This run uses the ASAP7 PDK with modified .lib files. The gates' delay, capacitance and power values were changed, so the results differ from those of the original ASAP7. The other PDK files (.lef, .gds, wire RC) are unchanged.

File: config.mk
export PLATFORM = asap7
export DESIGN_NAME = global_static_tracker_flat
export DESIGN_NICKNAME = d
export VERILOG_FILES = /design/src/rtl/global_static_tracker_if.sv /design/src/rtl/global_static_tracker.sv /design/src/flat_wrapper.sv
export SDC_FILE = /design/constraint.sdc
export NUM_CORES = 2
export LEC_CHECK = 0
export BC_NLDM_LIB_FILES = /design/modified/asap7sc7p5t_AO_RVT_FF_nldm_211120.lib /design/modified/asap7sc7p5t_INVBUF_RVT_FF_nldm_220122.lib /design/modified/asap7sc7p5t_OA_RVT_FF_nldm_211120.lib /design/modified/asap7sc7p5t_SIMPLE_RVT_FF_nldm_211120.lib /design/modified/asap7sc7p5t_SEQ_RVT_FF_nldm_220123.lib
export BUFFER_PORTS_ARGS = -buffer_cell BUFx4_ASAP7_75t_R
export CORE_MARGIN = 1
export CORE_UTILIZATION = 60
export CORNER = BC
export CTS_CLUSTER_DIAMETER = 50
export DETAILED_ROUTE_END_ITERATION = 6
export GPL_TIMING_DRIVEN = 1
export PLACE_DENSITY_LB_ADDON = 0.25
export SLEW_MARGIN = 10
export SYNTH_ARGS = -nofsm -noshare
export SYNTH_HDL_FRONTEND = slang
export SYNTH_SLANG_ARGS = --single-unit
File: constraint.sdc
# times in ps, capacitances in fF
create_clock -name clk -period 1270 [get_ports clk]
set_input_delay 0 -clock clk [delete_from_list [all_inputs] [get_ports clk]]
set_output_delay 0 -clock clk [all_outputs]
set_load 2 [all_outputs]
File: src/rtl/global_static_tracker_if.sv
// Survivor-in / static-offset-out bundle between the state-update array and the branch-metric units.
// Source side (master) drives the beat fields; the tracker (slave) drives the result fields.
interface global_static_tracker_if #(
  parameter int B_WIDTH = 8,
  parameter int B_LEN   = 2,
  parameter int N_S     = 7
);
  localparam int IDX_W = (N_S > 1) ? $clog2(N_S) : 1;

  logic                                  in_valid;
  logic [N_S-1:0][2*B_WIDTH-1:0]         state_energies;
  logic [N_S-1:0][B_LEN-1:0][1:0]        state_histories;
  logic [B_LEN-1:0][B_WIDTH-1:0]         rse_vals;

  logic                                  out_valid;
  logic [B_LEN-1:0][1:0]                 decided_symbols;
  logic [B_LEN-1:0][B_WIDTH-1:0]         precomputed_static_val;
  logic [2*B_WIDTH-1:0]                  global_static_energy;
  logic [IDX_W-1:0]                      best_state_idx;
  logic                                  history_primed;

  modport master (
    output in_valid, state_energies, state_histories, rse_vals,
    input  out_valid, decided_symbols, precomputed_static_val,
           global_static_energy, best_state_idx, history_primed
  );

  modport slave (
    input  in_valid, state_energies, state_histories, rse_vals,
    output out_valid, decided_symbols, precomputed_static_val,
           global_static_energy, best_state_idx, history_primed
  );
endinterface

File: src/rtl/global_static_tracker.sv
// Min-energy survivor select -> decided-history shift -> channel convolution + rse (saturated); 3-cycle latency,
// no backpressure (a beat every cycle is accepted). Define GST_ENERGY_ACC_EN to add the acc_energy_o accumulator.
module global_static_tracker #(
  parameter int B_WIDTH   = 8,
  parameter int B_LEN     = 2,
  parameter int N_S       = 7,
  parameter int SH_DEPTH  = 18,
  parameter int EST_DEPTH = 30,
  parameter int EST_WIDTH = 8,
  parameter int CH_OFFSET = 10,
  parameter int SHIFT     = 1
) (
  input  logic                                  clk,
  input  logic                                  rst,
  input  logic                                  flush_i,
  input  logic [EST_DEPTH-1:0][EST_WIDTH-1:0]   est_channel_i,
  global_static_tracker_if.slave                bus
`ifdef GST_ENERGY_ACC_EN
  ,
  output logic [2*B_WIDTH+8-1:0]                acc_energy_o
`endif
);

  localparam int EW        = 2 * B_WIDTH;
  localparam int IDX_W     = (N_S > 1) ? $clog2(N_S) : 1;
  localparam int PRIME_MAX = (SH_DEPTH + B_LEN - 1) / B_LEN;
  localparam int CNT_W     = $clog2(PRIME_MAX + 1);
  localparam int PROD_W    = EST_WIDTH + 2;
  localparam int SUM_W     = PROD_W + $clog2(SH_DEPTH) + 1;
  localparam int RES_W     = ((SUM_W > B_WIDTH) ? SUM_W : B_WIDTH) + 1;

  localparam logic signed [RES_W-1:0] SAT_HI = RES_W'(2 ** (B_WIDTH - 1) - 1);
  localparam logic signed [RES_W-1:0] SAT_LO = ~SAT_HI;

  typedef logic [B_LEN-1:0][1:0]         sym_vec_t;
  typedef logic [B_LEN-1:0][B_WIDTH-1:0] val_vec_t;

  typedef struct packed {
    logic [IDX_W-1:0] idx;
    logic [EW-1:0]    energy;
    val_vec_t         rse;
  } meta_t;

  logic                     v1_q, v1_d, v2_q, v2_d, ov_q, ov_d;
  meta_t                    s1_q, s1_d, s2_q, s2_d;
  sym_vec_t                 best_hist_q, best_hist_d;
  logic [SH_DEPTH-1:0][1:0] hist_q, hist_d;
  logic [CNT_W-1:0]         cnt_q, cnt_d;
  logic                     primed_q, primed_d;
  sym_vec_t                 dec_q, dec_d;
  val_vec_t                 stat_q, stat_d;
  logic [EW-1:0]            energy_q, energy_d;
  logic [IDX_W-1:0]         idx_q, idx_d;

  logic [IDX_W-1:0]         min_idx;
  logic [EW-1:0]            min_e;
  val_vec_t                 stat_calc;
  logic signed [PROD_W-1:0] prod;
  logic signed [SUM_W-1:0]  sum;
  logic signed [RES_W-1:0]  res;

  // Strict less-than keeps the lowest index on equal energies.
  always_comb begin
    min_idx = '0;
    min_e   = bus.state_energies[0];
    for (int s = 1; s < N_S; s++) begin
      if (bus.state_energies[s] < min_e) begin
        min_e   = bus.state_energies[s];
        min_idx = IDX_W'(s);
      end
    end
  end

  // History taps line up with est_channel starting at CH_OFFSET, offset by branch j.
  always_comb begin
    stat_calc = '0;
    prod      = '0;
    sum       = '0;
    res       = '0;
    for (int j = 0; j < B_LEN; j++) begin
      sum = '0;
      for (int k = 0; k < SH_DEPTH; k++) begin
        prod = PROD_W'($signed(hist_q[k])) *
               PROD_W'($signed(est_channel_i[CH_OFFSET + j + k]));
        sum  = sum + SUM_W'(prod);
      end
      res = RES_W'(sum >>> SHIFT) + RES_W'($signed(s2_q.rse[j]));
      if (res > SAT_HI) begin
        stat_calc[j] = SAT_HI[B_WIDTH-1:0];
      end else if (res < SAT_LO) begin
        stat_calc[j] = SAT_LO[B_WIDTH-1:0];
      end else begin
        stat_calc[j] = res[B_WIDTH-1:0];
      end
    end
  end

  always_comb begin
    v1_d        = bus.in_valid;
    s1_d        = s1_q;
    best_hist_d = best_hist_q;
    v2_d        = v1_q;
    s2_d        = s2_q;
    hist_d      = hist_q;
    cnt_d       = cnt_q;
    ov_d        = v2_q;
    dec_d       = dec_q;
    stat_d      = stat_q;
    energy_d    = energy_q;
    idx_d       = idx_q;
    primed_d    = primed_q;

    if (bus.in_valid) begin
      s1_d.idx    = min_idx;
      s1_d.energy = min_e;
      s1_d.rse    = bus.rse_vals;
      best_hist_d = bus.state_histories[min_idx];
    end

    if (v1_q) begin
      s2_d = s1_q;
      for (int k = SH_DEPTH - 1; k >= B_LEN; k--) begin
        hist_d[k] = hist_q[k - B_LEN];
      end
      for (int b = 0; b < B_LEN; b++) begin
        hist_d[b] = best_hist_q[b];
      end
      if (cnt_q != CNT_W'(PRIME_MAX)) begin
        cnt_d = cnt_q + 1'b1;
      end
    end

    // Outputs only move on a valid beat; gaps leave the last result visible.
    if (v2_q) begin
      dec_d    = hist_q[B_LEN-1:0];
      stat_d   = stat_calc;
      energy_d = s2_q.energy;
      idx_d    = s2_q.idx;
      primed_d = (cnt_q == CNT_W'(PRIME_MAX));
    end
  end

  always_ff @(posedge clk) begin
    if (rst || flush_i) begin
      v1_q        <= 1'b0;
      v2_q        <= 1'b0;
      ov_q        <= 1'b0;
      s1_q        <= '0;
      s2_q        <= '0;
      best_hist_q <= '0;
      hist_q      <= '0;
      cnt_q       <= '0;
      primed_q    <= 1'b0;
      dec_q       <= '0;
      stat_q      <= '0;
      energy_q    <= '0;
      idx_q       <= '0;
    end else begin
      v1_q        <= v1_d;
      v2_q        <= v2_d;
      ov_q        <= ov_d;
      s1_q        <= s1_d;
      s2_q        <= s2_d;
      best_hist_q <= best_hist_d;
      hist_q      <= hist_d;
      cnt_q       <= cnt_d;
      primed_q    <= primed_d;
      dec_q       <= dec_d;
      stat_q      <= stat_d;
      energy_q    <= energy_d;
      idx_q       <= idx_d;
    end
  end

  assign bus.out_valid              = ov_q;
  assign bus.decided_symbols        = dec_q;
  assign bus.precomputed_static_val = stat_q;
  assign bus.global_static_energy   = energy_q;
  assign bus.best_state_idx         = idx_q;
  assign bus.history_primed         = primed_q;

`ifdef GST_ENERGY_ACC_EN
  localparam int AW = EW + 8;

  logic [AW-1:0] acc_q, acc_d;
  logic [AW:0]   acc_sum;

  always_comb begin
    acc_d   = acc_q;
    acc_sum = {1'b0, acc_q} + (AW + 1)'(s2_q.energy);
    if (v2_q) begin
      acc_d = acc_sum[AW] ? {AW{1'b1}} : acc_sum[AW-1:0];
    end
  end

  always_ff @(posedge clk) begin
    if (rst || flush_i) begin
      acc_q <= '0;
    end else begin
      acc_q <= acc_d;
    end
  end

  assign acc_energy_o = acc_q;
`endif

endmodule

File: src/flat_wrapper.sv
// flat-port wrapper written by rule: the top's interface ports become plain ports
module global_static_tracker_flat 
#(
  parameter int B_WIDTH   = 8,
  parameter int B_LEN     = 2,
  parameter int N_S       = 7,
  parameter int SH_DEPTH  = 18,
  parameter int EST_DEPTH = 30,
  parameter int EST_WIDTH = 8,
  parameter int CH_OFFSET = 10,
  parameter int SHIFT     = 1
)
  (clk, rst, flush_i, est_channel_i, bus_in_valid, bus_state_energies, bus_state_histories, bus_rse_vals, bus_out_valid, bus_decided_symbols, bus_precomputed_static_val, bus_global_static_energy, bus_best_state_idx, bus_history_primed);
  global_static_tracker_if #(.B_WIDTH(B_WIDTH), .B_LEN(B_LEN), .N_S(N_S)) bus_i ();
  input  logic clk;
  input  logic rst;
  input  logic flush_i;
  input  logic [EST_DEPTH-1:0][EST_WIDTH-1:0] est_channel_i;
  input wire logic [$bits(bus_i.in_valid)-1:0] bus_in_valid;
  input wire logic [$bits(bus_i.state_energies)-1:0] bus_state_energies;
  input wire logic [$bits(bus_i.state_histories)-1:0] bus_state_histories;
  input wire logic [$bits(bus_i.rse_vals)-1:0] bus_rse_vals;
  output wire logic [$bits(bus_i.out_valid)-1:0] bus_out_valid;
  output wire logic [$bits(bus_i.decided_symbols)-1:0] bus_decided_symbols;
  output wire logic [$bits(bus_i.precomputed_static_val)-1:0] bus_precomputed_static_val;
  output wire logic [$bits(bus_i.global_static_energy)-1:0] bus_global_static_energy;
  output wire logic [$bits(bus_i.best_state_idx)-1:0] bus_best_state_idx;
  output wire logic [$bits(bus_i.history_primed)-1:0] bus_history_primed;
  assign bus_i.in_valid = bus_in_valid;
  assign bus_i.state_energies = bus_state_energies;
  assign bus_i.state_histories = bus_state_histories;
  assign bus_i.rse_vals = bus_rse_vals;
  assign bus_out_valid = bus_i.out_valid;
  assign bus_decided_symbols = bus_i.decided_symbols;
  assign bus_precomputed_static_val = bus_i.precomputed_static_val;
  assign bus_global_static_energy = bus_i.global_static_energy;
  assign bus_best_state_idx = bus_i.best_state_idx;
  assign bus_history_primed = bus_i.history_primed;
  global_static_tracker #(.B_WIDTH(B_WIDTH), .B_LEN(B_LEN), .N_S(N_S), .SH_DEPTH(SH_DEPTH), .EST_DEPTH(EST_DEPTH), .EST_WIDTH(EST_WIDTH), .CH_OFFSET(CH_OFFSET), .SHIFT(SHIFT)) u_core (.clk(clk), .rst(rst), .flush_i(flush_i), .est_channel_i(est_channel_i), .bus(bus_i));
endmodule
File: asap7_excerpts/config.mk
# Some lines of asap7/config.mk
# A value set with ?= is a default, which the design's own settings replace.
export DONT_USE_CELLS          = *x1p*_ASAP7* *xp*_ASAP7*
export DONT_USE_CELLS          += SDF* ICG*
export IO_PLACER_H             ?= M4
export IO_PLACER_V             ?= M5
export PLACE_DENSITY ?= 0.60
export MIN_ROUTING_LAYER       ?= M2
export MIN_CLK_ROUTING_LAYER   ?= M4
export MAX_ROUTING_LAYER       ?= M7
File: asap7_excerpts/tech.lef
# Some lines of asap7/lef/asap7_tech_1x_201209.lef
LAYER M1
  TYPE ROUTING ;
  DIRECTION VERTICAL ;
  PITCH 0.036 ;
  WIDTH 0.018 ;
END M1
LAYER M2
  TYPE ROUTING ;
  DIRECTION HORIZONTAL ;
  WIDTH 0.018 ;
  PITCH 0.045 0.036 ;
END M2
LAYER M3
  TYPE ROUTING ;
  DIRECTION VERTICAL ;
  PITCH 0.036 ;
  WIDTH 0.018 ;
END M3
LAYER M4
  TYPE ROUTING ;
  DIRECTION HORIZONTAL ;
  PITCH 0.048 ;
  WIDTH 0.024 ;
END M4
LAYER M5
  TYPE ROUTING ;
  DIRECTION VERTICAL ;
  PITCH 0.048 ;
  WIDTH 0.024 ;
END M5
LAYER M6
  TYPE ROUTING ;
  DIRECTION HORIZONTAL ;
  PITCH 0.064 ;
  WIDTH 0.032 ;
END M6
LAYER M7
  TYPE ROUTING ;
  DIRECTION VERTICAL ;
  PITCH 0.064 ;
  WIDTH 0.032 ;
  TYPE ROUTING ;
  DIRECTION VERTICAL ;
END M7
# Some lines of asap7/lef/asap7sc7p5t_28_R_1x_220121a.lef
SITE asap7sc7p5t
  CLASS CORE ;
  SIZE 0.054 BY 0.270 ;
END asap7sc7p5t
File: asap7_excerpts/setRC.tcl
# Some lines of asap7/setRC.tcl
# Resistance in kohm and capacitance in fF, per um of wire. Final timing uses extracted values instead.
set_layer_rc -layer M2 -resistance 4.62311E-02 -capacitance 1.84542E-01
set_layer_rc -layer M3 -resistance 3.63251E-02 -capacitance 1.53955E-01
set_layer_rc -layer M4 -resistance 2.03083E-02 -capacitance 1.89434E-01
set_layer_rc -layer M5 -resistance 1.93005E-02 -capacitance 1.71593E-01
set_layer_rc -layer M6 -resistance 1.18619E-02 -capacitance 1.76146E-01
set_layer_rc -layer M7 -resistance 1.25311E-02 -capacitance 1.47030E-01
set_wire_rc -signal -resistance 3.23151E-02 -capacitance 1.73323E-01
set_wire_rc -clock -resistance 5.13971E-02 -capacitance 1.44549E-01
File: asap7_excerpts/modified/cells.lib
/* Modified .lib (not the original ASAP7 values) */
/* Excerpt of the modified library that the flow read. It holds, for a selection of cell families,
   the type with the most instances after synthesis. Some cells of the worst setup path after
   synthesis are included. Delay tables are given for some arcs of that path, cut to the rows and
   columns near its slews and loads. Where several tables fit an arc's edges, the slowest sets its
   delay; tables that set no delay on this path are left out. The other tables are samples, cut to
   their first index points. All files have the units and conditions of the first. Everything else
   is left out. */
/* /design/modified/asap7sc7p5t_AO_RVT_FF_nldm_211120.lib (modified) */
library (asap7sc7p5t_AO_RVT_FF_nldm_211120) {
  delay_model : table_lookup;
  capacitive_load_unit (1,ff);
  leakage_power_unit : "1pW";
  time_unit : "1ps";
  voltage_unit : "1V";
  nom_voltage : 0.77;
  lu_table_template (delay_template_7x7_x1) {
    variable_1 : input_net_transition;
    variable_2 : total_output_net_capacitance;
  }
  cell (AO21x1_ASAP7_75t_R) {
    area : 0.08748;
    leakage_power () {
      value : 45.1083;
    }
    pin (Y) {
      direction : output;
      function : "(A1 * A2) + (B)";
      timing () {
        related_pin : "B";
        timing_sense : positive_unate;
        timing_type : combinational;
        when : "(!A1 * A2)";
        cell_rise (delay_template_7x7_x1) {
          index_1 ("5, 10");
          index_2 ("0.72, 1.44");
          values ( \
            "8.06754, 9.73261", \
            "9.2288, 10.872" \
          );
        }
      }
    }
    pin (A1) {
      direction : input;
      capacitance : 0.539407;
    }
    pin (A2) {
      direction : input;
      capacitance : 0.551731;
    }
    pin (B) {
      direction : input;
      capacitance : 0.551983;
    }
  }
}
/* /design/modified/asap7sc7p5t_INVBUF_RVT_FF_nldm_220122.lib (modified) */
library (asap7sc7p5t_INVBUF_RVT_FF_nldm_211120) {
  lu_table_template (delay_template_7x7_x1) {
    variable_1 : input_net_transition;
    variable_2 : total_output_net_capacitance;
  }
  power_lut_template (power_template_7x7_x1) {
    variable_1 : input_transition_time;
    variable_2 : total_output_net_capacitance;
  }
  cell (BUFx2_ASAP7_75t_R) {
    area : 0.0729;
    leakage_power () {
      value : 46.0987;
    }
    pin (Y) {
      direction : output;
      function : "A";
      timing () {
        related_pin : "A";
        timing_sense : positive_unate;
        timing_type : combinational;
        cell_fall (delay_template_7x7_x1) {
          index_1 ("5, 10");
          index_2 ("2.88, 5.76, 11.52");
          values ( \
            "17.3221, 21.5573, 29.2629", \
            "19.1421, 23.3447, 31.048" \
          );
        }
      }
    }
    pin (A) {
      direction : input;
      capacitance : 0.432782;
    }
  }
  cell (INVx1_ASAP7_75t_R) {
    area : 0.04374;
    leakage_power () {
      value : 17.2866;
    }
    pin (Y) {
      direction : output;
      function : "!A";
      timing () {
        related_pin : "A";
        timing_sense : negative_unate;
        timing_type : combinational;
        cell_rise (delay_template_7x7_x1) {
          index_1 ("5, 10");
          index_2 ("0.72, 1.44, 2.88");
          values ( \
            "6.17767, 8.52665, 13.1263", \
            "7.93568, 10.5269, 15.1058" \
          );
        }
      }
      internal_power () {
        related_pin : "A";
        rise_power (power_template_7x7_x1) {
          index_1 ("5, 10");
          index_2 ("0.72, 1.44, 2.88");
          values ( \
            "0.113963, 0.117372, 0.120168", \
            "0.109727, 0.111778, 0.113854" \
          );
        }
      }
    }
    pin (A) {
      direction : input;
      capacitance : 0.499113;
    }
  }
}
/* /design/modified/asap7sc7p5t_OA_RVT_FF_nldm_211120.lib (modified) */
library (asap7sc7p5t_OA_RVT_FF_nldm_211120) {
  lu_table_template (delay_template_7x7_x1) {
    variable_1 : input_net_transition;
    variable_2 : total_output_net_capacitance;
  }
  cell (OA211x2_ASAP7_75t_R) {
    area : 0.11664;
    leakage_power () {
      value : 70.3168;
    }
    pin (Y) {
      direction : output;
      function : "(A1 * B * C) + (A2 * B * C)";
    }
    pin (A1) {
      direction : input;
      capacitance : 0.38964;
    }
    pin (A2) {
      direction : input;
      capacitance : 0.410702;
    }
    pin (B) {
      direction : input;
      capacitance : 0.314652;
    }
    pin (C) {
      direction : input;
      capacitance : 0.322028;
    }
  }
  cell (OAI21x1_ASAP7_75t_R) {
    area : 0.11664;
    pin (Y) {
      direction : output;
      function : "(!A1 * !A2) + (!B)";
      timing () {
        related_pin : "A2";
        timing_sense : negative_unate;
        timing_type : combinational;
        cell_fall (delay_template_7x7_x1) {
          index_1 ("5, 10");
          index_2 ("0.72, 1.44, 2.88");
          values ( \
            "6.20211, 7.70154, 10.6411", \
            "7.11029, 8.70911, 11.6642" \
          );
        }
      }
    }
    pin (A1) {
      direction : input;
      capacitance : 0.892231;
    }
    pin (A2) {
      direction : input;
      capacitance : 0.776822;
    }
    pin (B) {
      direction : input;
      capacitance : 0.992801;
    }
  }
}
/* /design/modified/asap7sc7p5t_SIMPLE_RVT_FF_nldm_211120.lib (modified) */
library (asap7sc7p5t_SIMPLE_RVT_FF_nldm_250407) {
  lu_table_template (delay_template_7x7) {
    variable_1 : input_net_transition;
    variable_2 : total_output_net_capacitance;
  }
  power_lut_template (power_template_7x7) {
    variable_1 : input_transition_time;
    variable_2 : total_output_net_capacitance;
  }
  cell (AND2x2_ASAP7_75t_R) {
    area : 0.08748;
    cell_leakage_power : 57.5754;
    leakage_power () {
      value : 57.5754;
    }
    pin (Y) {
      direction : output;
      function : "(A * B)";
      timing () {
        related_pin : "A";
        timing_sense : positive_unate;
        timing_type : combinational;
        cell_rise (delay_template_7x7) {
          index_1 ("5, 10, 20");
          index_2 ("1.44, 2.88, 5.76");
          values ( \
            "12.9006, 15.1096, 18.9201", \
            "13.7617, 15.9686, 19.774", \
            "15.2984, 17.517, 21.3338" \
          );
        }
      }
    }
    pin (A) {
      direction : input;
      capacitance : 0.582493;
    }
    pin (B) {
      direction : input;
      capacitance : 0.594321;
    }
  }
  cell (FAx1_ASAP7_75t_R) {
    area : 0.20412;
    cell_leakage_power : 69.8064;
    leakage_power () {
      value : 69.8064;
    }
    pin (CON) {
      direction : output;
      function : "(!A * !B) + (!A * !CI) + (!B * !CI)";
      internal_power () {
        related_pin : "CI";
        rise_power (power_template_7x7) {
          index_1 ("5, 10, 20");
          index_2 ("0.72, 1.44, 2.88");
          values ( \
            "0.479227, 0.482527, 0.484958", \
            "0.472174, 0.47735, 0.48182", \
            "0.461077, 0.468626, 0.475949" \
          );
        }
      }
    }
    pin (SN) {
      direction : output;
      function : "(A * B * !CI) + (A * !B * CI) + (!A * B * CI) + (!A * !B * !CI)";
      timing () {
        related_pin : "A";
        timing_sense : non_unate;
        timing_type : combinational;
        cell_rise (delay_template_7x7) {
          index_1 ("10, 20");
          index_2 ("0.72, 1.44");
          values ( \
            "19.2196, 25.5694", \
            "20.4057, 26.8875" \
          );
        }
      }
    }
    pin (A) {
      direction : input;
      capacitance : 1.92068;
    }
    pin (B) {
      direction : input;
      capacitance : 2.10746;
    }
    pin (CI) {
      direction : input;
      capacitance : 1.55221;
    }
  }
  cell (NAND2x1_ASAP7_75t_R) {
    area : 0.08748;
    cell_leakage_power : 32.8603;
    leakage_power () {
      value : 32.8603;
    }
    pin (Y) {
      direction : output;
      function : "(!A) + (!B)";
      timing () {
        related_pin : "A";
        timing_sense : negative_unate;
        timing_type : combinational;
        cell_rise (delay_template_7x7) {
          index_1 ("5, 10, 20");
          index_2 ("0.72, 1.44");
          values ( \
            "10.0039, 12.5868", \
            "12.1182, 14.7166", \
            "15.8596, 18.9513" \
          );
        }
      }
    }
    pin (A) {
      direction : input;
      capacitance : 1.04661;
    }
    pin (B) {
      direction : input;
      capacitance : 1.04813;
    }
  }
  cell (NOR2x1_ASAP7_75t_R) {
    area : 0.08748;
    cell_leakage_power : 16.5142;
    leakage_power () {
      value : 16.5142;
    }
    pin (Y) {
      direction : output;
      function : "(!A * !B)";
      timing () {
        related_pin : "A";
        timing_sense : negative_unate;
        timing_type : combinational;
        cell_fall (delay_template_7x7) {
          index_1 ("20, 40, 80");
          index_2 ("1.44, 2.88");
          values ( \
            "12.5307, 16.2085", \
            "16.193, 20.9727", \
            "21.0468, 27.3574" \
          );
        }
      }
    }
    pin (A) {
      direction : input;
      capacitance : 0.91513;
    }
    pin (B) {
      direction : input;
      capacitance : 0.92752;
    }
  }
  cell (OR2x2_ASAP7_75t_R) {
    area : 0.08748;
    cell_leakage_power : 72.6233;
    leakage_power () {
      value : 72.6233;
    }
    pin (Y) {
      direction : output;
      function : "(A) + (B)";
    }
    pin (A) {
      direction : input;
      capacitance : 0.413366;
    }
    pin (B) {
      direction : input;
      capacitance : 0.41187;
    }
  }
  cell (OR4x1_ASAP7_75t_R) {
    area : 0.10206;
    pin (Y) {
      direction : output;
      function : "(A) + (B) + (C) + (D)";
      timing () {
        related_pin : "D";
        timing_sense : positive_unate;
        timing_type : combinational;
        cell_fall (delay_template_7x7) {
          index_1 ("5, 10");
          index_2 ("0.72, 1.44");
          values ( \
            "31.3372, 34.8768", \
            "32.3151, 35.852" \
          );
        }
      }
    }
    pin (A) {
      direction : input;
      capacitance : 0.47299;
    }
    pin (B) {
      direction : input;
      capacitance : 0.441824;
    }
    pin (C) {
      direction : input;
      capacitance : 0.44088;
    }
    pin (D) {
      direction : input;
      capacitance : 0.453919;
    }
  }
  cell (XNOR2x2_ASAP7_75t_R) {
    area : 0.16038;
    cell_leakage_power : 100.337;
    leakage_power () {
      value : 100.337;
    }
    pin (Y) {
      direction : output;
      function : "(A * B) + (!A * !B)";
      timing () {
        related_pin : "B";
        timing_sense : non_unate;
        timing_type : combinational;
        cell_rise (delay_template_7x7) {
          index_1 ("5, 10, 20, 40, 80");
          index_2 ("1.44, 2.88");
          values ( \
            "24.5393, 27.2897", \
            "26.3151, 29.0571", \
            "29.5026, 32.2429", \
            "33.8606, 36.6037", \
            "40.1541, 42.9113" \
          );
        }
      }
    }
    pin (A) {
      direction : input;
      capacitance : 0.909082;
    }
    pin (B) {
      direction : input;
      capacitance : 0.852046;
    }
  }
}
/* /design/modified/asap7sc7p5t_SEQ_RVT_FF_nldm_220123.lib (modified) */
library (asap7sc7p5t_SEQ_RVT_FF_nldm_220123) {
  lu_table_template (delay_template_7x7) {
    variable_1 : input_net_transition;
    variable_2 : total_output_net_capacitance;
  }
  power_lut_template (passive_power_template_7x1) {
    variable_1 : input_transition_time;
  }
  cell (DFFHQNx1_ASAP7_75t_R) {
    area : 0.2916;
    leakage_power () {
      value : 96.4467;
    }
    pin (QN) {
      direction : output;
      function : "IQN";
      timing () {
        related_pin : "CLK";
        timing_sense : non_unate;
        timing_type : rising_edge;
        cell_rise (delay_template_7x7) {
          index_1 ("5, 10");
          index_2 ("1.44, 2.88, 5.76, 11.52");
          values ( \
            "44.8743, 51.4648, 62.4959, 81.8054", \
            "46.7294, 53.3274, 64.3833, 83.7086" \
          );
        }
      }
    }
    pin (CLK) {
      direction : input;
      capacitance : 0.475029;
      internal_power () {
        when : "(!D * !QN)";
        fall_power (passive_power_template_7x1) {
          index_1 ("5, 10");
          values ( \
            "0.642345, 0.63716" \
          );
        }
      }
    }
    pin (D) {
      direction : input;
      capacitance : 0.565429;
    }
    ff (IQN,IQNN) {
      clocked_on : "CLK";
      next_state : "!D";
    }
  }
}
The following results are with the modified .lib, not the original.
Word-level counts from Yosys, hierarchy flattened --
Index checks and enable logic that the tools add are counted. Widths: inputs -> output; s select.
Word-level totals: register bits 157, input port bits 400, output and inout port bits 41, word-level logic and storage cells 145
Operators by class: add/subtract/negate cells 37, multipliers 36, order comparisons 11, eq/ne operators 2, mux-type cells 18, reductions and logical operators 2
Operator list (number):
- $add 16x10->16 | 30
- $mul 2x8->10 | 36
- $lt 16x16->1 | 6
- $mux 16 | 6
- $gt 17x8->1 const B | 2
- $lt 17x8->1 const B | 2
- $add 15x8->16 | 2
- $mux 8 | 4
- $add 11x10->12 | 2
- $add 10x10->11 | 2
- $mux 3 | 5
- $bmux 4 s3 | 1
- $add 4x1->4 const B | 1
- $eq 4x4->1 const B | 1
- $lt 3x4->1 const B | 1
- $mux 4 | 1
- $ne 4x4->1 const B | 1
- $reduce_and 2->1 | 1
- $logic_or 1x1->1 | 1
- $mux 1 | 1

Logic depth before layout (Yosys ltp) --
word-level depth 22, gate-level depth with buffers 49, gate-level depth less buffers 47

Worst setup path after synthesis --
No wires, ideal clock.
kind flip-flop to flip-flop, from reg u_core.hist_q[5] in the netlist's numbering, to reg u_core.stat_q, in the netlist u_core.bus.precomputed_static_val[10], library setup time 18.1 ps, data arrival time 991.0 ps, data required time 1251.9 ps, slack 260.9 ps, stages on the path, launching flop included 44, period minus slack after synthesis 1009.1 ps, cells stage by stage DFFHQNx1 BUFx2 BUFx2 NOR2x1 FAx1 XNOR2x2 FAx1 FAx1 XNOR2x2 FAx1 XNOR2x2 XNOR2x2 FAx1 INVx1 FAx1 XNOR2x2 OR3x1 INVx1 [8 not listed] FAx1 INVx1 FAx1 FAx1 INVx1 MAJx2 OAI21x1 OA21x2 AO21x1 XNOR2x2 XNOR2x2 OR4x1 OR4x1 OA21x2 OR3x1 BUFx2 AOI21x1 AO21x1
On the way: word-level cells in the longest chain between the ends 21, elaborated cells on any way between the ends 22, classes of those cells 17 x add/sub; 1 x mul; 2 x order compare; 2 x mux
RTL lines:
- start: declaration | RTL line global_static_tracker.sv:47 | logic [SH_DEPTH-1:0][1:0] hist_q, hist_d;
- start signal: assignment | RTL line global_static_tracker.sv:165 | hist_q <= hist_d;
- $mul 2x8->10 * | RTL line global_static_tracker.sv:83 | prod = PROD_W'($signed(hist_q[k])) *
- $add 11x10->12 * | RTL line global_static_tracker.sv:85 | sum = sum + SUM_W'(prod);
- $add 16x10->16 * (15 in a row) | RTL line global_static_tracker.sv:85
- $add 15x8->16 * | RTL line global_static_tracker.sv:87 | res = RES_W'(sum >>> SHIFT) + RES_W'($signed(s2_q.rse[j]));
- $lt 17x8->1 | RTL line global_static_tracker.sv:90 | end else if (res < SAT_LO) begin
- $mux 8 | RTL line global_static_tracker.sv:90
- $mux 8 * | RTL line global_static_tracker.sv:88 | if (res > SAT_HI) begin
- end signal: assignment | RTL line global_static_tracker.sv:169 | stat_q <= stat_d;
- end: declaration | RTL line global_static_tracker.sv:51 | val_vec_t stat_q, stat_d;
Every way passes the cells marked *; elsewhere a longest branch is shown, timed or not. A chain may end at the register's enable or synchronous reset.

Final worst setup path --
from in bus_state_energies[31], to reg u_core.best_hist_q[3] in the netlist's numbering
On the way: word-level cells in the longest chain between the ends 14, elaborated cells on any way between the ends 19, classes of those cells 6 x order compare; 13 x mux
RTL lines:
- start: declaration | RTL line flat_wrapper.sv:20 | input wire logic [$bits(bus_i.state_energies)-1:0] bus_state_energies;
- $lt 16x16->1 | RTL line global_static_tracker.sv:67 | if (bus.state_energies[s] < min_e) begin
- $mux 16 | RTL line global_static_tracker.sv:67
- $lt 16x16->1 | RTL line global_static_tracker.sv:67
- $mux 16 | RTL line global_static_tracker.sv:67
- $lt 16x16->1 | RTL line global_static_tracker.sv:67
- $mux 16 | RTL line global_static_tracker.sv:67
- $lt 16x16->1 | RTL line global_static_tracker.sv:67
- $mux 16 | RTL line global_static_tracker.sv:67
- $lt 16x16->1 | RTL line global_static_tracker.sv:67
- $mux 16 | RTL line global_static_tracker.sv:67
- $lt 16x16->1 | RTL line global_static_tracker.sv:67
- $mux 3 * | RTL line global_static_tracker.sv:67
- $bmux 4 s3 * | RTL line global_static_tracker.sv:117 | best_hist_d = bus.state_histories[min_idx];
- $mux 4 (implied by the code) * | RTL line global_static_tracker.sv:117
- end signal: assignment | RTL line global_static_tracker.sv:164 | best_hist_q <= best_hist_d;
- end: declaration | RTL line global_static_tracker.sv:46 | sym_vec_t best_hist_q, best_hist_d;
Every way passes the cells marked *; elsewhere a longest branch is shown, timed or not. The select of a mux whose other input is x is not followed.

Cells and area after synthesis, for the excerpt's cell types --
Cells by type:
- INVx1 | number 1261, area 55.156 um2
- FAx1 | number 594, area 121.247 um2
- AND2x2 | number 350, area 30.618 um2
- NOR2x1 | number 337, area 29.481 um2
- BUFx2 | number 304, area 22.162 um2
- NAND2x1 | number 236, area 20.645 um2
- OA211x2 | number 223, area 26.011 um2
- XNOR2x2 | number 193, area 30.953 um2
- DFFHQNx1 | number 157, area 45.781 um2
- AO21x1 | number 148, area 12.947 um2
- OR2x2 | number 48, area 4.199 um2
- OAI21x1 | number 33, area 3.849 um2
- OR4x1 | number 20, area 2.041 um2
- types not in the excerpt (31) | number 542, area 70.421 um2
- total | number 4446, area 475.512 um2

Slew, load and delay along the worst setup path after synthesis --
No wires, ideal clock.
Start of the path: kind flip-flop to flip-flop, launch clock arrival 0.0 ps
Arcs:
- DFFHQNx1 | pins CLK to QN, edges rise to rise, slew at the input 0.0 ps, fanout 4, load 5.17 fF, cell delay 58.3 ps
- BUFx2 | pins A to Y, edges rise to rise, slew at the input 46.8 ps, fanout 10, load 7.72 fF, cell delay 34.2 ps
- BUFx2 | pins A to Y, edges rise to rise, slew at the input 29.4 ps, fanout 10, load 8.84 fF, cell delay 32.7 ps
- NOR2x1 | pins A to Y, edges rise to fall, slew at the input 32.6 ps, fanout 1, load 1.92 fF, cell delay 16.3 ps
- FAx1 | pins A to SN, edges fall to rise, slew at the input 18.5 ps, fanout 2, load 1.40 fF, cell delay 26.4 ps
- XNOR2x2 | pins A to Y, edges rise to fall, slew at the input 26.9 ps, fanout 1, load 1.92 fF, cell delay 36.6 ps
- FAx1 | pins A to SN, edges fall to fall, slew at the input 12.1 ps, fanout 1, load 2.11 fF, cell delay 33.2 ps
- FAx1 | pins B to SN, edges fall to rise, slew at the input 26.7 ps, fanout 2, load 1.49 fF, cell delay 28.6 ps
- XNOR2x2 | pins A to Y, edges rise to fall, slew at the input 30.6 ps, fanout 2, load 3.10 fF, cell delay 39.7 ps
- FAx1 | pins CI to SN, edges fall to rise, slew at the input 15.7 ps, fanout 2, load 2.02 fF, cell delay 31.8 ps
- XNOR2x2 | pins B to Y, edges rise to rise, slew at the input 34.0 ps, fanout 1, load 0.85 fF, cell delay 31.4 ps
- XNOR2x2 | pins B to Y, edges rise to fall, slew at the input 9.4 ps, fanout 1, load 2.11 fF, cell delay 32.5 ps
- [21 not listed]
- OAI21x1 | pins A2 to Y, edges rise to fall, slew at the input 5.4 ps, fanout 3, load 1.79 fF, cell delay 8.5 ps
- OA21x2 | pins A2 to Y, edges fall to fall, slew at the input 15.7 ps, fanout 1, load 0.55 fF, cell delay 18.7 ps
- AO21x1 | pins B to Y, edges fall to fall, slew at the input 6.1 ps, fanout 3, load 1.79 fF, cell delay 14.3 ps
- XNOR2x2 | pins B to Y, edges fall to rise, slew at the input 9.5 ps, fanout 1, load 0.85 fF, cell delay 25.0 ps
- XNOR2x2 | pins B to Y, edges rise to fall, slew at the input 9.0 ps, fanout 2, load 1.09 fF, cell delay 30.1 ps
- OR4x1 | pins D to Y, edges fall to fall, slew at the input 9.4 ps, fanout 1, load 0.44 fF, cell delay 30.8 ps
- OR4x1 | pins B to Y, edges fall to fall, slew at the input 10.4 ps, fanout 1, load 0.47 fF, cell delay 29.2 ps
- OA21x2 | pins A2 to Y, edges fall to fall, slew at the input 10.6 ps, fanout 3, load 1.27 fF, cell delay 18.3 ps
- OR3x1 | pins C to Y, edges fall to fall, slew at the input 7.8 ps, fanout 1, load 0.43 fF, cell delay 23.6 ps
- BUFx2 | pins A to Y, edges fall to fall, slew at the input 9.0 ps, fanout 5, load 5.39 fF, cell delay 22.5 ps
- AOI21x1 | pins B to Y, edges fall to rise, slew at the input 18.2 ps, fanout 1, load 0.55 fF, cell delay 8.1 ps
- AO21x1 | pins B to Y, edges rise to rise, slew at the input 9.4 ps, fanout 1, load 0.57 fF, cell delay 8.7 ps
End of the path: data arrival time 991.0 ps, data required time 1251.9 ps, slack 260.9 ps

The following results are with the modified .lib, not the original.
==> insert_results.sql <==
INSERT INTO impl_metrics (metric_group, metric, value, unit) VALUES
('clock_network', 'cts_tree', 'done', ''),
('routing', 'via_per_inst', '7.05', ''),
('pwr', 'power.clock.fraction', '13.2', '%'),
('pwr', 'power.leakage', '205', 'nW'),
('synthesis', 'synth.distinct_cells', '44', ''),
('finish', 'layout_cell_share_with_drive_strength_beyond_1', '34.6', '%'),
('clock_network', 'root_buffer', 'BUFx8_ASAP7_75t_R', ''),
('placed_design', 'port_buffers', '352', ''),
('routing', 'drt-initial-drc-count', '743', ''),
('grt', 'grt_first_pass_wirelength', '17.6', 'mm'),
('pwr', 'share_seq_of_total_power', '10.1', '%'),
('critical_path', 'critPathMaxStageDelay', '68', 'ps'),
('critical_path', 'timing.reg2reg.setup_slack', '147', 'ps'),
('timing', 'hold_violations', '0', ''),
('hold_path', 'holdCritPathClass', 'in -> reg', ''),
('pwr', 'cellPowerDensity', '3440', 'mW/mm^2'),
('pwr', 'comb_power_share', '76.6', '%'),
('critical_path', 'worst-path-buf-inv', '5', ''),
('routing', 'm2_wl', '3.16', 'mm'),
('critical_path', 'cp-start-kind', 'primary input', ''),
('finish', 'area.growth.synth_to_final', '8.81', '%'),
('synthesis', 'synth_top_cell_area_share', '25.5', '%'),
('routing', 'm3_wirelength', '6.07', 'mm'),
('critical_path', 'timing.rr.start', 'u_core.hist_q[0]$_SDFFE_PP0P_', ''),
('finish', 'multi_input_area', '350', 'um^2'),
('clock_network', 'clk_pin_slew_worst_paths', '13', 'ps'),
('synthesis', 'synth-async-reset-ratio', '0', '%'),
('synthesis', 'synth.yosys.warnings', '1', ''),
('timing', 'setup-tns-final', '0', 'ps'),
('grt', 'track_usage', '15.3', '%'),
('routing', 'detailroute.wirelength.m4', '1.49', 'mm'),
('clock_network', 'cts-htree-levels', '4', ''),
('outcome', 'result_of_the_run', 'finished, final reports clean', ''),
('grt', 'grt_max_degree', '110', ''),
('die', 'io-pin-count', '441', ''),
('critical_path', 'worst_r2r_endpoint', 'u_core.bus.precomputed_static_val[10]$_SDFFE_PP0P_', ''),
('finish', 'layout.cell_area.non_filler', '517', 'um^2'),
('die', 'start_util', '60.9', '%'),
('finish', 'layout.area.seq', '45.8', 'um^2'),
('placed_design', 'routabilityCongestion', '0.618', ''),
('clock_network', 'cts_made_buffers', '17', ''),
('die', 'design.core.area', '781', 'um^2'),
('synthesis', 'syn-mean-instance-area', '0.107', 'um^2'),
('clock_network', 'clock_sinks', '157', ''),
('critical_path', 'cp-end-kind', 'flip-flop', ''),
('pwr', 'peakVddDrop', '0.00300', 'V'),
('run', 'max_cap_violations', '0', ''),
('pwr', 'power.internal', '918', 'uW'),
('pwr', 'power.share.switching', '48.5', '%'),
('critical_path', 'crit_arrival', '1216', 'ps'),
('hold_path', 'worst_hold_startpoint', 'bus_state_energies[95]', ''),
('timing', 'worst_pin_slew', '254', 'ps'),
('timing', 'worst_slew_margin_rel', '20.5', '%'),
('timing', 'rsz0062_at_grt', 'false', ''),
('finish', 'design.final.nets', '5664', ''),
('placed_design', 'dp.final_hpwl', '9.56', 'mm'),
('hold_path', 'hold_path_end', 'u_core.s1_q[31]$_SDFFE_PP0P_', ''),
('die', 'die-width', '30.2', 'um'),
('routing', 'avgRoutedWirePerCell', '2.27', 'um'),
('clock_network', 'worst_skew_pair.late_latency', '73', 'ps'),
('timing', 'period_needed', '1154', 'ps'),
('placed_design', 'dp_cells', '4750', ''),
('critical_path', 'timing.critical_path.max_delay_family', 'compound AO/OA/AOI/OAI gates', ''),
('critical_path', 'critical_path_class', 'in -> reg', ''),
('timing', 'drv_slew', '0', ''),
('critical_path', 'worst_ep_required_time', '1332', 'ps'),
('critical_path', 'most_common_cell_on_crit_path', 'OR4x1_ASAP7_75t_R', ''),
('die', 'total_die_area', '909', 'um^2'),
('critical_path', 'crit_path_top_delay_cell', 'OAI21x1_ASAP7_75t_R', ''),
('placed_design', 'place_area', '496', 'um^2'),
('synthesis', 'synth.largest_area_cell', 'FAx1_ASAP7_75t_R', '');
## stage by stage
| step | util [%] | setup slack, ps | hold slack, ps |
|---|---|---|---|
| finish | 66.3 | 116 | 4.68 |
| global placement | 63.5 | 113 | 27.7 |
| CTS | 66.3 | 138 | 0.302 |
| global route | 66.3 | 86.5 | 2.03 |
| detailed placement | 63.5 | 107 | 27.9 |
| floorplan | - | 261 | 9.66 |
## cell usage after synthesis (2+ instances only)
cell	count
INVx1_ASAP7_75t_R	1261
FAx1_ASAP7_75t_R	594
AND2x2_ASAP7_75t_R	350
NOR2x1_ASAP7_75t_R	337
BUFx2_ASAP7_75t_R	304
NAND2x1_ASAP7_75t_R	236
OA211x2_ASAP7_75t_R	223
XNOR2x2_ASAP7_75t_R	193
DFFHQNx1_ASAP7_75t_R	157
AO21x1_ASAP7_75t_R	148
OA21x2_ASAP7_75t_R	87
MAJx2_ASAP7_75t_R	73
AOI21x1_ASAP7_75t_R	53
OR2x2_ASAP7_75t_R	48
AND3x1_ASAP7_75t_R	42
XOR2x2_ASAP7_75t_R	42
OR3x1_ASAP7_75t_R	38
OAI21x1_ASAP7_75t_R	33
AND4x1_ASAP7_75t_R	21
AO211x2_ASAP7_75t_R	21
AOI211x1_ASAP7_75t_R	21
OR4x1_ASAP7_75t_R	20
AO221x1_ASAP7_75t_R	16
OAI22x1_ASAP7_75t_R	15
AOI22x1_ASAP7_75t_R	13
AO22x1_ASAP7_75t_R	12
AO32x1_ASAP7_75t_R	12
OA22x2_ASAP7_75t_R	12
NAND3x1_ASAP7_75t_R	10
NOR3x1_ASAP7_75t_R	10
AOI221x1_ASAP7_75t_R	8
BUFx3_ASAP7_75t_R	7
BUFx6f_ASAP7_75t_R	7
OR5x1_ASAP7_75t_R	5
AO222x2_ASAP7_75t_R	3
OA222x2_ASAP7_75t_R	3
XNOR2x1_ASAP7_75t_R	3
OA221x2_ASAP7_75t_R	2
## layer usage
layer / GRT usage, % / up-vias / part of all wire (%)
M6: 0 / 2 / 0
M4: 4.63 / 342 / 13
M3: 34.2 / 2462 / 54
M2: 31.3 / 19600 / 28
M1: - / 12400 / -
M7: 0 / - / 0.062
M5: 4.16 / 2 / 4.4
## worst register-to-register path, delay by kind of cell (launching register included)
family	cells	stage delay [ps]
AOI/OAI and AO/OA	6	89
xor gates and xnor gates	5	166
adders and majority gates	16	376
buffers and inverters	12	236
DFF	1	66
and+or+nand+nor	5	177
## power groups by stage
stage          sequential (mW)  clock, mW  combinational (mW)
2_1_floorplan            0.182          0                1.19
3_3_place_gp             0.186          0                1.34
3_5_place_dp             0.186          0                1.35
4_1_cts                  0.181      0.238                1.37
5_1_grt                  0.181      0.244                1.43
6_report                 0.180      0.236                1.37
## layout by cell type, fill, tap and decap left out, drive strengths merged, types with 33 or more instances in the layout
| master | Yosys | layout |
|---|---|---|
| XOR2 | 42 | 42 |
| NAND2 | 237 | 237 |
| OR2 | 48 | 48 |
| DFFHQN | 157 | 157 |
| AO21 | 148 | 148 |
| OAI21 | 33 | 33 |
| XNOR2 | 196 | 196 |
| INV | 1261 | 1268 |
| AOI21 | 53 | 53 |
| FA | 594 | 594 |
| AND3 | 42 | 42 |
| OR3 | 38 | 38 |
| NOR2 | 337 | 337 |
| MAJ | 73 | 73 |
| OA211 | 223 | 223 |
| OA21 | 87 | 87 |
| BUF | 320 | 542 |
| AND2 | 350 | 350 |
## logic make-up after synthesis
| logic type | count (synthesis) | share of synthesized area (%) |
|---|---|---|
| AOI/OAI and AO/OA | 684 | 17.1 |
| buffers and inverters | 1581 | 16.7 |
| xor gates and xnor gates | 238 | 8.04 |
| DFF | 157 | 9.63 |
| adders and majority gates | 667 | 27.5 |
| and+or+nand+nor | 1119 | 21.1 |
## cell type report
class | instances | area share (%)
inverter | 1261 | 10.7
timing repair buffer | 525 | 9.44
sequential | 157 | 8.85
multi-input combinational | 2708 | 67.7
clock inverter | 15 | 0.826
tap | 258 | 1.45
clock buffer | 17 | 1.03
## worst max path at each step
stage                                                          to  slack [ps]  depth (start not counted)
2_1_floorplan  u_core.bus.precomputed_static_val[10]$_SDFFE_PP0P_         261                         43
3_5_place_dp                         u_core.s1_q[20]$_SDFFE_PP0P_         107                         35
6_report                       u_core.best_hist_q[3]$_SDFFE_PP0P_         116                         38
4_1_cts        u_core.bus.precomputed_static_val[14]$_SDFFE_PP0P_         138                         44
3_3_place_gp                         u_core.s1_q[20]$_SDFFE_PP0P_         113                         35
5_1_grt                              u_core.s1_q[18]$_SDFFE_PP0P_          86                         39
## timing repair
item / in CTS / in global routing
gates resized for setup: 0 / 0
hold buffers: 159 / 0
endpoints found under the hold margin: 57 / 0
## registers in the layout, summed over array words and instances, names as in the netlist, 3 cells and up
| name | count |
|---|---|
| u_core.bus.best_state_idx | 3 |
| u_core.bus.global_static_energy | 16 |
| u_core.s2_q | 35 |
| u_core.cnt_q | 4 |
| u_core.best_hist_q | 4 |
| u_core.s1_q | 35 |
| u_core.hist_q | 36 |
| u_core.bus.precomputed_static_val | 16 |
| u_core.bus.decided_symbols | 4 |
Power figures use the tool's default switching activity.
